File: config.mk
export PLATFORM = ihp-sg13g2
export DESIGN_NAME = fas_serial_ctrl_flat
export DESIGN_NICKNAME = d
export VERILOG_FILES = /design/src/rtl/fas_pkg.sv /design/src/rtl/fas_serial_ctrl_if.sv /design/src/rtl/fas.sv /design/src/rtl/fas_serial_ctrl.sv /design/src/flat_wrapper.sv
export SDC_FILE = /design/constraint.sdc
export NUM_CORES = 1
export LEC_CHECK = 0
export ABC_AREA = 1
export BUFFER_PORTS_ARGS = -buffer_cell sg13g2_buf_2
export CORE_ASPECT_RATIO = 0.9
export CORE_MARGIN = 20
export CORE_UTILIZATION = 50
export CTS_BUF_LIST = sg13g2_buf_16
export DETAILED_ROUTE_END_ITERATION = 6
export PLACE_DENSITY = 0.85
export SLEW_MARGIN = 10
export SYNTH_ARGS = -nofsm -noshare
export SYNTH_HDL_FRONTEND = slang
export SYNTH_SLANG_ARGS = --single-unit
File: constraint.sdc
create_clock -name clk -period 1.16 [get_ports clk]
set_input_delay 0.116 -clock clk [delete_from_list [all_inputs] [get_ports clk]]
set_output_delay 0.116 -clock clk [all_outputs]
set_load 0.01 [all_outputs]
File: src/rtl/fas_pkg.sv
// fas_pkg: shared types and constants for the bit-serial add/subtract
// controller and its interface.
//   state_t : controller FSM states (IDLE, RUN, DONE)
//   OP_ADD  : op encoding for A+B
//   OP_SUB  : op encoding for A-B
package fas_pkg;

  typedef enum logic [1:0] {
    IDLE = 2'd0,
    RUN  = 2'd1,
    DONE = 2'd2
  } state_t;

  localparam logic OP_ADD = 1'b0;
  localparam logic OP_SUB = 1'b1;

endpackage

File: src/rtl/fas_serial_ctrl_if.sv
// fas_serial_ctrl_if: request/response bundle of the serial add/sub unit.
//   start/op/a_in/b_in/abort : driven by the requester (master)
//   ready/done/result/cout_o/ovf/zero : driven by the controller (slave)
// Handshake: a request is accepted on a rising edge where start=1 and
// ready=1; op/a_in/b_in are sampled on that edge only. done pulses for one
// cycle when result and flags become valid; they hold until the next accept.
interface fas_serial_ctrl_if #(
  parameter int W = 8
);

  logic         start;
  logic         op;
  logic [W-1:0] a_in;
  logic [W-1:0] b_in;
  logic         abort;
  logic         ready;
  logic         done;
  logic [W-1:0] result;
  logic         cout_o;
  logic         ovf;
  logic         zero;

  modport master (
    output start, op, a_in, b_in, abort,
    input  ready, done, result, cout_o, ovf, zero
  );

  modport slave (
    input  start, op, a_in, b_in, abort,
    output ready, done, result, cout_o, ovf, zero
  );

endinterface

File: src/rtl/fas.sv
// fas: 1-bit full adder/subtractor cell.
//   a, b : operand bits
//   cin  : carry in
//   a_ns : 0 -> {cout,s} = a + b + cin ; 1 -> {cout,s} = a + ~b + cin
//   s    : sum bit
//   cout : carry out
module fas (
  input  logic a,
  input  logic b,
  input  logic cin,
  input  logic a_ns,
  output logic s,
  output logic cout
);

  logic b_eff;

  assign b_eff = b ^ a_ns;
  assign s     = a ^ b_eff ^ cin;
  assign cout  = (a & b_eff) | (cin & (a ^ b_eff));

endmodule

File: src/rtl/fas_serial_ctrl.sv
// fas_serial_ctrl: sequences one fas cell over W-bit operands, LSB first,
// one bit per clock.
//   clk       : clock, rising edge
//   rst_n     : asynchronous active-low reset
//   bus       : request/response bundle (slave side)
//   dbg_state : current FSM state, for observation only
// Latency: accept at edge 0, bit edges 1..W, done in the cycle after edge W,
// ready again in the cycle after edge W+1.
module fas_serial_ctrl
  import fas_pkg::*;
#(
  parameter int W = 8
) (
  input  logic                 clk,
  input  logic                 rst_n,
  fas_serial_ctrl_if.slave     bus,
  output state_t               dbg_state
);

  localparam int             CW   = (W > 1) ? $clog2(W) : 1;
  localparam logic [CW-1:0]  LAST = CW'(W - 1);

  state_t         state_q, state_d;
  logic [W-1:0]   a_sh_q, b_sh_q;
  logic           op_q;
  logic           carry_q;
  logic [CW-1:0]  cnt_q;
  // Partial sum lives here so an abort never disturbs the published result.
  logic [W-2:0]   work_q;
  logic [W-1:0]   result_q;
  logic           cout_q, ovf_q, zero_q;

  logic           s_bit, c_bit;
  logic [W-1:0]   res_next;

  fas u_fas (
    .a    (a_sh_q[0]),
    .b    (b_sh_q[0]),
    .cin  (carry_q),
    .a_ns (op_q),
    .s    (s_bit),
    .cout (c_bit)
  );

  // On the final bit edge the new sum bit becomes the MSB of the result.
  assign res_next = {s_bit, work_q};

  always_comb begin
    state_d = state_q;
    case (state_q)
      IDLE:    if (bus.start) state_d = RUN;
      RUN: begin
        if (bus.abort)          state_d = IDLE;
        else if (cnt_q == LAST) state_d = DONE;
      end
      DONE:    state_d = IDLE;
      default: state_d = IDLE;
    endcase
  end

  always_ff @(posedge clk or negedge rst_n) begin
    if (!rst_n) state_q <= IDLE;
    else        state_q <= state_d;
  end

  always_ff @(posedge clk or negedge rst_n) begin
    if (!rst_n) begin
      a_sh_q   <= '0;
      b_sh_q   <= '0;
      op_q     <= OP_ADD;
      carry_q  <= 1'b0;
      cnt_q    <= '0;
      work_q   <= '0;
      result_q <= '0;
      cout_q   <= 1'b0;
      ovf_q    <= 1'b0;
      zero_q   <= 1'b1;
    end else begin
      case (state_q)
        IDLE: begin
          if (bus.start) begin
            a_sh_q  <= bus.a_in;
            b_sh_q  <= bus.b_in;
            op_q    <= bus.op;
            // Subtract is A + ~B + 1: the +1 enters as the initial carry.
            carry_q <= bus.op;
            cnt_q   <= '0;
          end
        end
        RUN: begin
          if (!bus.abort) begin
            a_sh_q  <= a_sh_q >> 1;
            b_sh_q  <= b_sh_q >> 1;
            work_q  <= res_next[W-1:1];
            carry_q <= c_bit;
            if (cnt_q == LAST) begin
              result_q <= res_next;
              cout_q   <= c_bit;
              // carry_q still holds the carry into the MSB at this point.
              ovf_q    <= carry_q ^ c_bit;
              zero_q   <= (res_next == '0);
            end else begin
              cnt_q <= cnt_q + 1'b1;
            end
          end
        end
        default: ;
      endcase
    end
  end

  assign bus.ready  = (state_q == IDLE);
  assign bus.done   = (state_q == DONE);
  assign bus.result = result_q;
  assign bus.cout_o = cout_q;
  assign bus.ovf    = ovf_q;
  assign bus.zero   = zero_q;
  assign dbg_state  = state_q;

endmodule

File: src/flat_wrapper.sv
// flat-port wrapper written by rule: the top's interface ports become plain ports
module fas_serial_ctrl_flat import fas_pkg::*;
#(
  parameter int W = 8
)
  (clk, rst_n, dbg_state, bus_start, bus_op, bus_a_in, bus_b_in, bus_abort, bus_ready, bus_done, bus_result, bus_cout_o, bus_ovf, bus_zero);
  fas_serial_ctrl_if #(.W(W)) bus_i ();
  input  logic clk;
  input  logic rst_n;
  output state_t dbg_state;
  input wire logic [$bits(bus_i.start)-1:0] bus_start;
  input wire logic [$bits(bus_i.op)-1:0] bus_op;
  input wire logic [$bits(bus_i.a_in)-1:0] bus_a_in;
  input wire logic [$bits(bus_i.b_in)-1:0] bus_b_in;
  input wire logic [$bits(bus_i.abort)-1:0] bus_abort;
  output wire logic [$bits(bus_i.ready)-1:0] bus_ready;
  output wire logic [$bits(bus_i.done)-1:0] bus_done;
  output wire logic [$bits(bus_i.result)-1:0] bus_result;
  output wire logic [$bits(bus_i.cout_o)-1:0] bus_cout_o;
  output wire logic [$bits(bus_i.ovf)-1:0] bus_ovf;
  output wire logic [$bits(bus_i.zero)-1:0] bus_zero;
  assign bus_i.start = bus_start;
  assign bus_i.op = bus_op;
  assign bus_i.a_in = bus_a_in;
  assign bus_i.b_in = bus_b_in;
  assign bus_i.abort = bus_abort;
  assign bus_ready = bus_i.ready;
  assign bus_done = bus_i.done;
  assign bus_result = bus_i.result;
  assign bus_cout_o = bus_i.cout_o;
  assign bus_ovf = bus_i.ovf;
  assign bus_zero = bus_i.zero;
  fas_serial_ctrl #(.W(W)) u_core (.clk(clk), .rst_n(rst_n), .bus(bus_i), .dbg_state(dbg_state));
endmodule
==> results of run 1 <==
layer usage:
| layer | global-route usage, % | wire (um) | vias to the layer above | share of wire, % |
|---|---|---|---|---|
| Metal4 | 0.09449 | 173 | 0 | 2.9 |
| Metal2 | 16.16 | 3551 | 671 | 59 |
| Metal3 | 8.393 | 2282 | 34 | 38 |
| Metal1 | - | - | 837 | - |
| Metal5 | 0 | 0 | - | 0 |
final timing paths:
kind / start / endpoint
setup / recovery: u_core.dbg_state[1] / u_core.b_sh_q[0]
setup reg to reg: u_core.dbg_state[1] / u_core.b_sh_q[0]
max in group asynchronous: rst_n / u_core.bus.result[3]
min in group asynchronous: rst_n / u_core.b_sh_q[4]
hold / removal: bus_b_in[7] / u_core.b_sh_q[7]
hold reg to reg: u_core.b_sh_q[3] / u_core.b_sh_q[3]
registers in the layout (all words and copies together), names as in the netlist:
signal	cells
u_core.bus.zero	1
u_core.op_q	1
u_core.carry_q	1
u_core.bus.result	8
u_core.work_q	7
u_core.a_sh_q	8
u_core.dbg_state	2
u_core.b_sh_q	8
u_core.cnt_q	3
u_core.bus.cout_o	1
u_core.bus.ovf	1
worst reg2reg max path: stages (launching register included):
cell	delay, ps
dfrbpq_1	200
inv_2	40
nand2_2	50
nor2_2	80
nor2_2	140
buf_1	200
nand2_1	130
o21ai_1	70
kinds of logic (layout without fill, tap and decap cells):
group           after synthesis  in the layout
flops                        41             41
compound gates               50             50
simple gates                 87             87
buf+inv                      29             95
mux                           1              1
power by group through the flow:
stage	logic, uW	registers, uW	clock network [uW]
after global placement	731	2740	0
after floorplan	505	2720	0
after global routing	893	2780	1660
final	774	2750	1590
after CTS	779	2750	1610
after detailed placement	756	2760	0
cells in the final DEF, fill, tap and decap left out:
cell	instances
nand3b_1	1
mux2_1	1
nand2_1	48
buf_1	18
nor2b_1	1
nand2_2	2
inv_1	26
dfrbpq_1	41
buf_16	9
nor4_1	1
nor2_2	2
nor2_1	6
o21ai_1	46
a21oi_1	4
nor3_1	1
nand2b_1	16
nand3_1	9
inv_2	2
buf_2	40
final cells by class:
type / instances / area (um^2) / share of cell area (%)
multi-input cells: 138 / 1176 / 27.72
clock buffers: 9 / 408.2 / 9.624
clock inverters: 7 / 38.10 / 0.8982
inverters: 21 / 117.9 / 2.780
repair buffers: 58 / 493.5 / 11.63
flip-flops and latches: 41 / 2009 / 47.35
stage by stage:
stage                     setup slack, ps  instances  setup TNS, ps
after floorplan                     212.0        208              0
after global placement              133.8        258              0
after detailed placement            109.1        258              0
after CTS                           3.658        274              0
after global routing               -11.03        274         -11.03
final                               104.8        274              0
==> impl_results.rst, run 1 <==
.. list-table::
   :header-rows: 1

   * - Metric
     - Value
   * - Final hold violation count
     - 0
   * - Status
     - finished, final reports clean
   * - Category of the most critical setup path
     - flip-flop to flip-flop
   * - Fraction of synthesized area in multiplexers
     - 0.5394%
   * - Detailed-router iteration count before antenna repair
     - 4
   * - Min-delay worst type
     - input pin to flip-flop
   * - Most common cell in the netlist
     - nand2_1
   * - Fmax
     - 0.9477 GHz
   * - Non-Filler Cell Area, Final
     - 4242 um^2
   * - Layout-stage area growth over the synthesis result
     - 26.11%
   * - Vias per cell
     - 5.628
   * - Combinational family with the most area after synthesis
     - simple AND/OR/NAND/NOR gates
   * - Crit-path max cell delay
     - 200 ps
   * - Wire length of the first global-routing pass
     - 9619 um
   * - IO Port Bufs
     - 35
   * - Internal power
     - 4020 uW
   * - Number of warnings issued by yosys
     - 1
   * - Root Buffer
     - buf_16
   * - Diode count
     - 0
   * - DR WL/cell
     - 21.92 um
   * - Total routing usage reported by global routing
     - 5.919%
   * - Wire length reported by the detailed router
     - 6007 um
   * - Buffers plus inverters on the worst setup path
     - 2
   * - Max transition margin
     - 91.62%
   * - Number of cells on the worst reg-to-reg path
     - 7
   * - Max capacitance violation total
     - 0
   * - CP Launch Type
     - flip-flop
   * - Clock sinks
     - 41
   * - Die Outline Area
     - 14900 um^2
   * - Syn Area/Cell
     - 16.17 um^2
   * - Final slew viol count
     - 0
   * - Share of final-layout standard cells stronger than drive strength 1
     - 20.07%
   * - Cell mode on critical path
     - nor2_2
   * - Number of gates resized after cts
     - 0
   * - Via count
     - 1542
   * - Biggest area consumer among synthesized cells
     - dfrbpq_1
   * - Slowest cell on the critical path
     - dfrbpq_1
   * - Post-detailed-route DRC marker count
     - 0
   * - Logic pwr share
     - 15.1%
   * - Count of state elements after synthesis
     - 41
   * - Gate count after technology mapping
     - 208
   * - Register-to-register path setup slack
     - 100 ps
   * - Post-route worst hold slack
     - 141.5 ps
   * - Required time of the worst setup path
     - 1180 ps
   * - Sequential-to-total area share from yosys stat
     - 59.71%
   * - Leading cell types by total area after synthesis
     - dfrbpq_1 (60%), o21ai_1 (12%), nand2_1 (10%), nand2b_1 (4.3%), inv_1 (3.1%)
   * - Clock tree from TritonCTS
     - built
   * - Post-DP Area
     - 3790 um^2
   * - Number of max-fanout violations in the final report
     - 0
   * - Filler cells
     - 280
   * - Height of the die
     - 117.8 um
   * - Critical path arrival
     - 1080 ps
   * - Layout Skew
     - 2.635 ps
   * - Congestion Overflow GR
     - 0
   * - Transition time at the pin with the least slew margin
     - 210.0 ps
   * - Fin util
     - 68.74%
   * - Violation count after the first detailed-route iteration
     - 79
   * - Post-CTS setup buffer count
     - 0
   * - Family with the most delay on the worst path
     - simple AND/OR/NAND/NOR gates
   * - Number of levels in the clock H-tree
     - 3
   * - Maximum fanout count along the critical path
     - 7
   * - Final layout net count
     - 290
   * - Proportion of power drawn by flip-flops and latches
     - 53.8%
   * - Most numerous cell types in the synthesized netlist
     - nand2_1 (48), o21ai_1 (46), dfrbpq_1 (41)
   * - Area share of xor/xnor cells in the synthesized design
     - 0%
   * - Final clock period utilization by the worst path
     - 90.96%
   * - VDD IR-drop max
     - 7.099 mV
   * - Clock input transition at the sequential cells of the worst setup and hold paths
     - 20 ps
   * - Number of I/O pins
     - 36
   * - Hold_buf cts
     - 0
   * - Worst skew pair latency
     - 160 ps
   * - Inserted Clock Buffers
     - 9
   * - RD Place Congestion
     - 0.4828
   * - Netlist area before placement
     - 3364 um^2
   * - Hold-critical path depth
     - 3
   * - Final min period
     - 1055 ps
   * - Initial core utilization
     - 54.51%
   * - Post-synthesis simple-gate area fraction
     - 20.82%
   * - CP Capture Type
     - flip-flop
   * - Well Taps
     - 0
   * - Compound-gate portion of the synthesized area
     - 13.48%
   * - Power Total
     - 5114 uW
   * - Syn Nets
     - 229
   * - Floorplan row count
     - 19
   * - Leak Pwr
     - 0.1536 uW
   * - Antenna violations before repair
     - 0
   * - Total number of cells along the worst setup path
     - 7
   * - Number of library cell types mapped by synthesis
     - 18
   * - Clock group share of total power
     - 31.1%
   * - Buffer depth of the longest clock path
     - 2
   * - Maximum number of pins on one net before global-route repair
     - 9
   * - Cell-by-cell listing of the critical path
     - inv_2 > nand2_2 > nor2_2 > nor2_2 > buf_1 > nand2_1 > o21ai_1
   * - Power density cells
     - 1205 nW/um^2
   * - Sw Ratio
     - 21.39%
   * - Die Width
     - 126.5 um
   * - Setup repair after global routing missed its margin
     - true
   * - Number of global-route vias before repair
     - 1540
   * - Synth top area share
     - 59.71%
   * - ANT nets after route
     - 0
   * - Setup violation total in the final timing report
     - 0
   * - Floorplan Core Area
     - 6171 um^2
   * - Switching Power
     - 1094 uW
   * - Leading register cell type out of synthesis
     - dfrbpq_1
   * - Post-DP HPWL
     - 4500 um
Power figures use the tool's default switching activity.
==> inputs of run 2 (changes only) <==
CORE_MARGIN = 24   (was 20)
CORE_UTILIZATION = 53   (was 50)
CTS_CLUSTER_DIAMETER = 30   (was not set)
PLACE_DENSITY = 0.88   (was 0.85)
==> impl_results.rst, run 2 (synthesis results as in run 1) <==
.. list-table::
   :header-rows: 1

   * - Metric
     - Value
   * - Status
     - finished, final reports clean (unchanged)
   * - Clock tree from TritonCTS
     - built (unchanged)
   * - Well Taps
     - 0 (unchanged)
   * - Multi-input gate area in the final layout
     - 1172 um^2 (was 1176 um^2)
   * - Final slew viol count
     - 0 (unchanged)
   * - Fmax
     - 0.9655 GHz (was 0.9477 GHz)
   * - VDD IR-drop max
     - 10.23 mV (was 7.099 mV)
   * - Post-route worst hold slack
     - 132.1 ps (was 141.5 ps)
   * - Global Route Metal3 Usage
     - 7.442% (was 8.393%)
   * - Transition time at the pin with the least slew margin
     - 256.2 ps (was 210.0 ps)
   * - CP Capture Type
     - flip-flop (unchanged)
   * - GR Util Metal2
     - 15.04% (was 16.16%)
   * - GR Util Metal4
     - 0% (was 0.09449%)
   * - Vias per cell
     - 5.679 (was 5.628)
   * - Post-DP Area
     - 3792 um^2 (was 3790 um^2)
   * - Share of final-layout standard cells stronger than drive strength 1
     - 19.71% (was 20.07%)
   * - Die Outline Area
     - 16310 um^2 (was 14900 um^2)
   * - Initial core utilization
     - 56.08% (was 54.51%)
   * - Number of I/O pins
     - 36 (unchanged)
   * - Height of the die
     - 123.6 um (was 117.8 um)
   * - Maximum fanout count along the critical path
     - 8 (was 7)
   * - Wire length reported by the detailed router
     - 6184 um (was 6007 um)
   * - Metal2 routed wirelength after detailed routing
     - 3508 um (was 3551 um)
   * - Worst skew pair latency
     - 160 ps (about the same)
   * - Clock sinks
     - 41 (unchanged)
   * - Max transition margin
     - 89.78% (was 91.62%)
   * - Setup repair after global routing missed its margin
     - false (was true)
   * - Wire length of the first global-routing pass
     - 9662 um (was 9619 um)
   * - Category of the most critical setup path
     - flip-flop to flip-flop (unchanged)
   * - Floorplan Core Area
     - 5998 um^2 (was 6171 um^2)
   * - Clock input transition at the sequential cells of the worst setup and hold paths
     - 20 ps (about the same)
   * - Final min period
     - 1036 ps (was 1055 ps)
   * - Post-CTS setup buffer count
     - 0 (unchanged)
   * - Most frequent standard cell in the layout excluding fill and tap cells
     - nand2_1 (unchanged)
   * - Buffer depth of the longest clock path
     - 2 (unchanged)
   * - Post-DP HPWL
     - 4564 um (was 4500 um)
   * - Internal power
     - 4021 uW (was 4020 uW)
   * - Floorplan row count
     - 19 (unchanged)
   * - Root Buffer
     - buf_16 (unchanged)
   * - Detailed-router iteration count before antenna repair
     - 4 (unchanged)
   * - Sw Ratio
     - 21.58% (was 21.39%)
   * - DR WL/cell
     - 22.57 um (was 21.92 um)
   * - Filler cells
     - 266 (was 280)
   * - Inserted Clock Buffers
     - 9 (unchanged)
   * - Number of global-route vias before repair
     - 1459 (was 1540)
   * - IO Port Bufs
     - 35 (unchanged)
   * - Post-detailed-route DRC marker count
     - 0 (unchanged)
   * - Commonest non-fill, non-tap cells in the layout
     - nand2_1 (48), o21ai_1 (46), dfrbpq_1 (41), buf_2 (40), inv_1 (26) (unchanged)
   * - Setup violation total in the final timing report
     - 0 (unchanged)
   * - Via count
     - 1556 (was 1542)
   * - Busiest layer in global routing
     - Metal2 (unchanged)
   * - Required time of the worst setup path
     - 1180 ps (about the same)
   * - Power density cells
     - 1210 nW/um^2 (was 1205 nW/um^2)
   * - Clock group share of total power
     - 31.3% (was 31.1%)
   * - Antenna violations before repair
     - 0 (unchanged)
   * - Final hold violation count
     - 0 (unchanged)
   * - Switching Power
     - 1107 uW (was 1094 uW)
   * - Leak Pwr
     - 0.1436 uW (was 0.1536 uW)
   * - ANT nets after route
     - 0 (unchanged)
   * - Number of max-fanout violations in the final report
     - 0 (unchanged)
   * - Final clock period utilization by the worst path
     - 89.29% (was 90.96%)
   * - Diode count
     - 0 (unchanged)
   * - Proportion of power drawn by flip-flops and latches
     - 53.4% (was 53.8%)
   * - Maximum number of pins on one net before global-route repair
     - 9 (unchanged)
   * - CP Launch Type
     - flip-flop (unchanged)
   * - Layout-stage area growth over the synthesis result
     - 26.00% (was 26.11%)
   * - Congestion Overflow GR
     - 0 (unchanged)
   * - Detail Route Metal3 WL
     - 2396 um (was 2282 um)
   * - Sequential cell area
     - 2009 um^2 (unchanged)
   * - Hold_buf cts
     - 0 (unchanged)
   * - Total routing usage reported by global routing
     - 5.400% (was 5.919%)
   * - Min-delay worst type
     - input pin to flip-flop (unchanged)
   * - Number of cells on the worst reg-to-reg path
     - 7 (unchanged)
   * - Number of levels in the clock H-tree
     - 3 (unchanged)
   * - Aggregate negative setup slack
     - 0 ps (unchanged)
   * - Metal4 wire length
     - 278 um (was 173 um)
   * - Final layout net count
     - 290 (unchanged)
   * - Non-Filler Cell Area, Final
     - 4238 um^2 (was 4242 um^2)
   * - Max capacitance violation total
     - 0 (unchanged)
   * - Logic pwr share
     - 15.2% (was 15.1%)
   * - Hold-critical path depth
     - 3 (unchanged)
   * - Violation count after the first detailed-route iteration
     - 92 (was 79)
   * - Critical path arrival
     - 1050 ps (was 1080 ps)
   * - RD Place Congestion
     - 0.4961 (was 0.4828)
   * - Layout Skew
     - 2.038 ps (was 2.635 ps)
   * - Number of gates resized after cts
     - 0 (unchanged)
   * - Die Width
     - 132.0 um (was 126.5 um)
-- run 2: cell count changes in the layout (fill, tap and decap cells not counted) --
| cell | delta |
|---|---|
| nor2_2 | -1 |
| nor2_1 | +1 |
-- run 2: through the flow --
step	instances	total power (uW)	setup WS, ps	utilization [%]
finish	274	5128	124.2	70.66
global route	274	5348	24.10	70.66
CTS	274	5147	120.3	70.66
detailed placement	258	3515	138.9	63.22
global placement	258	3473	194.7	63.22
floorplan	208	3221	212.0	-
-- run 2: worst paths after layout --
kind                                   endpoint  slack [ps]                start
setup / recovery               u_core.b_sh_q[4]         120  u_core.dbg_state[0]
hold / removal                 u_core.b_sh_q[7]         130          bus_b_in[7]
setup reg to reg               u_core.b_sh_q[4]         120  u_core.dbg_state[0]
hold reg to reg                u_core.b_sh_q[2]         290     u_core.b_sh_q[2]
max in group asynchronous  u_core.bus.result[4]         600                rst_n
min in group asynchronous   u_core.dbg_state[0]         200                rst_n
-- run 2: routing by layer --
layer,share of wire [%],up-vias
Metal2,57,666
Metal5,0,-
Metal1,-,831
Metal4,4.5,0
Metal3,39,59
-- run 2: power groups by stage --
stage | logic [uW] | registers, uW | clock network [uW]
after global routing | 884 | 2790 | 1680
final | 780 | 2740 | 1610
after detailed placement | 763 | 2750 | 0
after global placement | 735 | 2740 | 0
after CTS | 785 | 2740 | 1620
after floorplan | 505 | 2720 | 0
-- run 2: final cells by class --
class / instances / share of cell area, %
clock buffers: 9 / 9.632
clock inverters: 7 / 0.8990
inverters: 21 / 2.783
multi-input cells: 138 / 27.65
flip-flops and latches: 41 / 47.39
repair buffers: 58 / 11.64
-- run 2: critical path, cell delays in order (launching register included) --
cell and delay, ps:
dfrbpq_1 210, nor2_1 60, nand2_1 40, inv_1 40
nor2_1 210, buf_2 180, nand2_1 80, o21ai_1 60
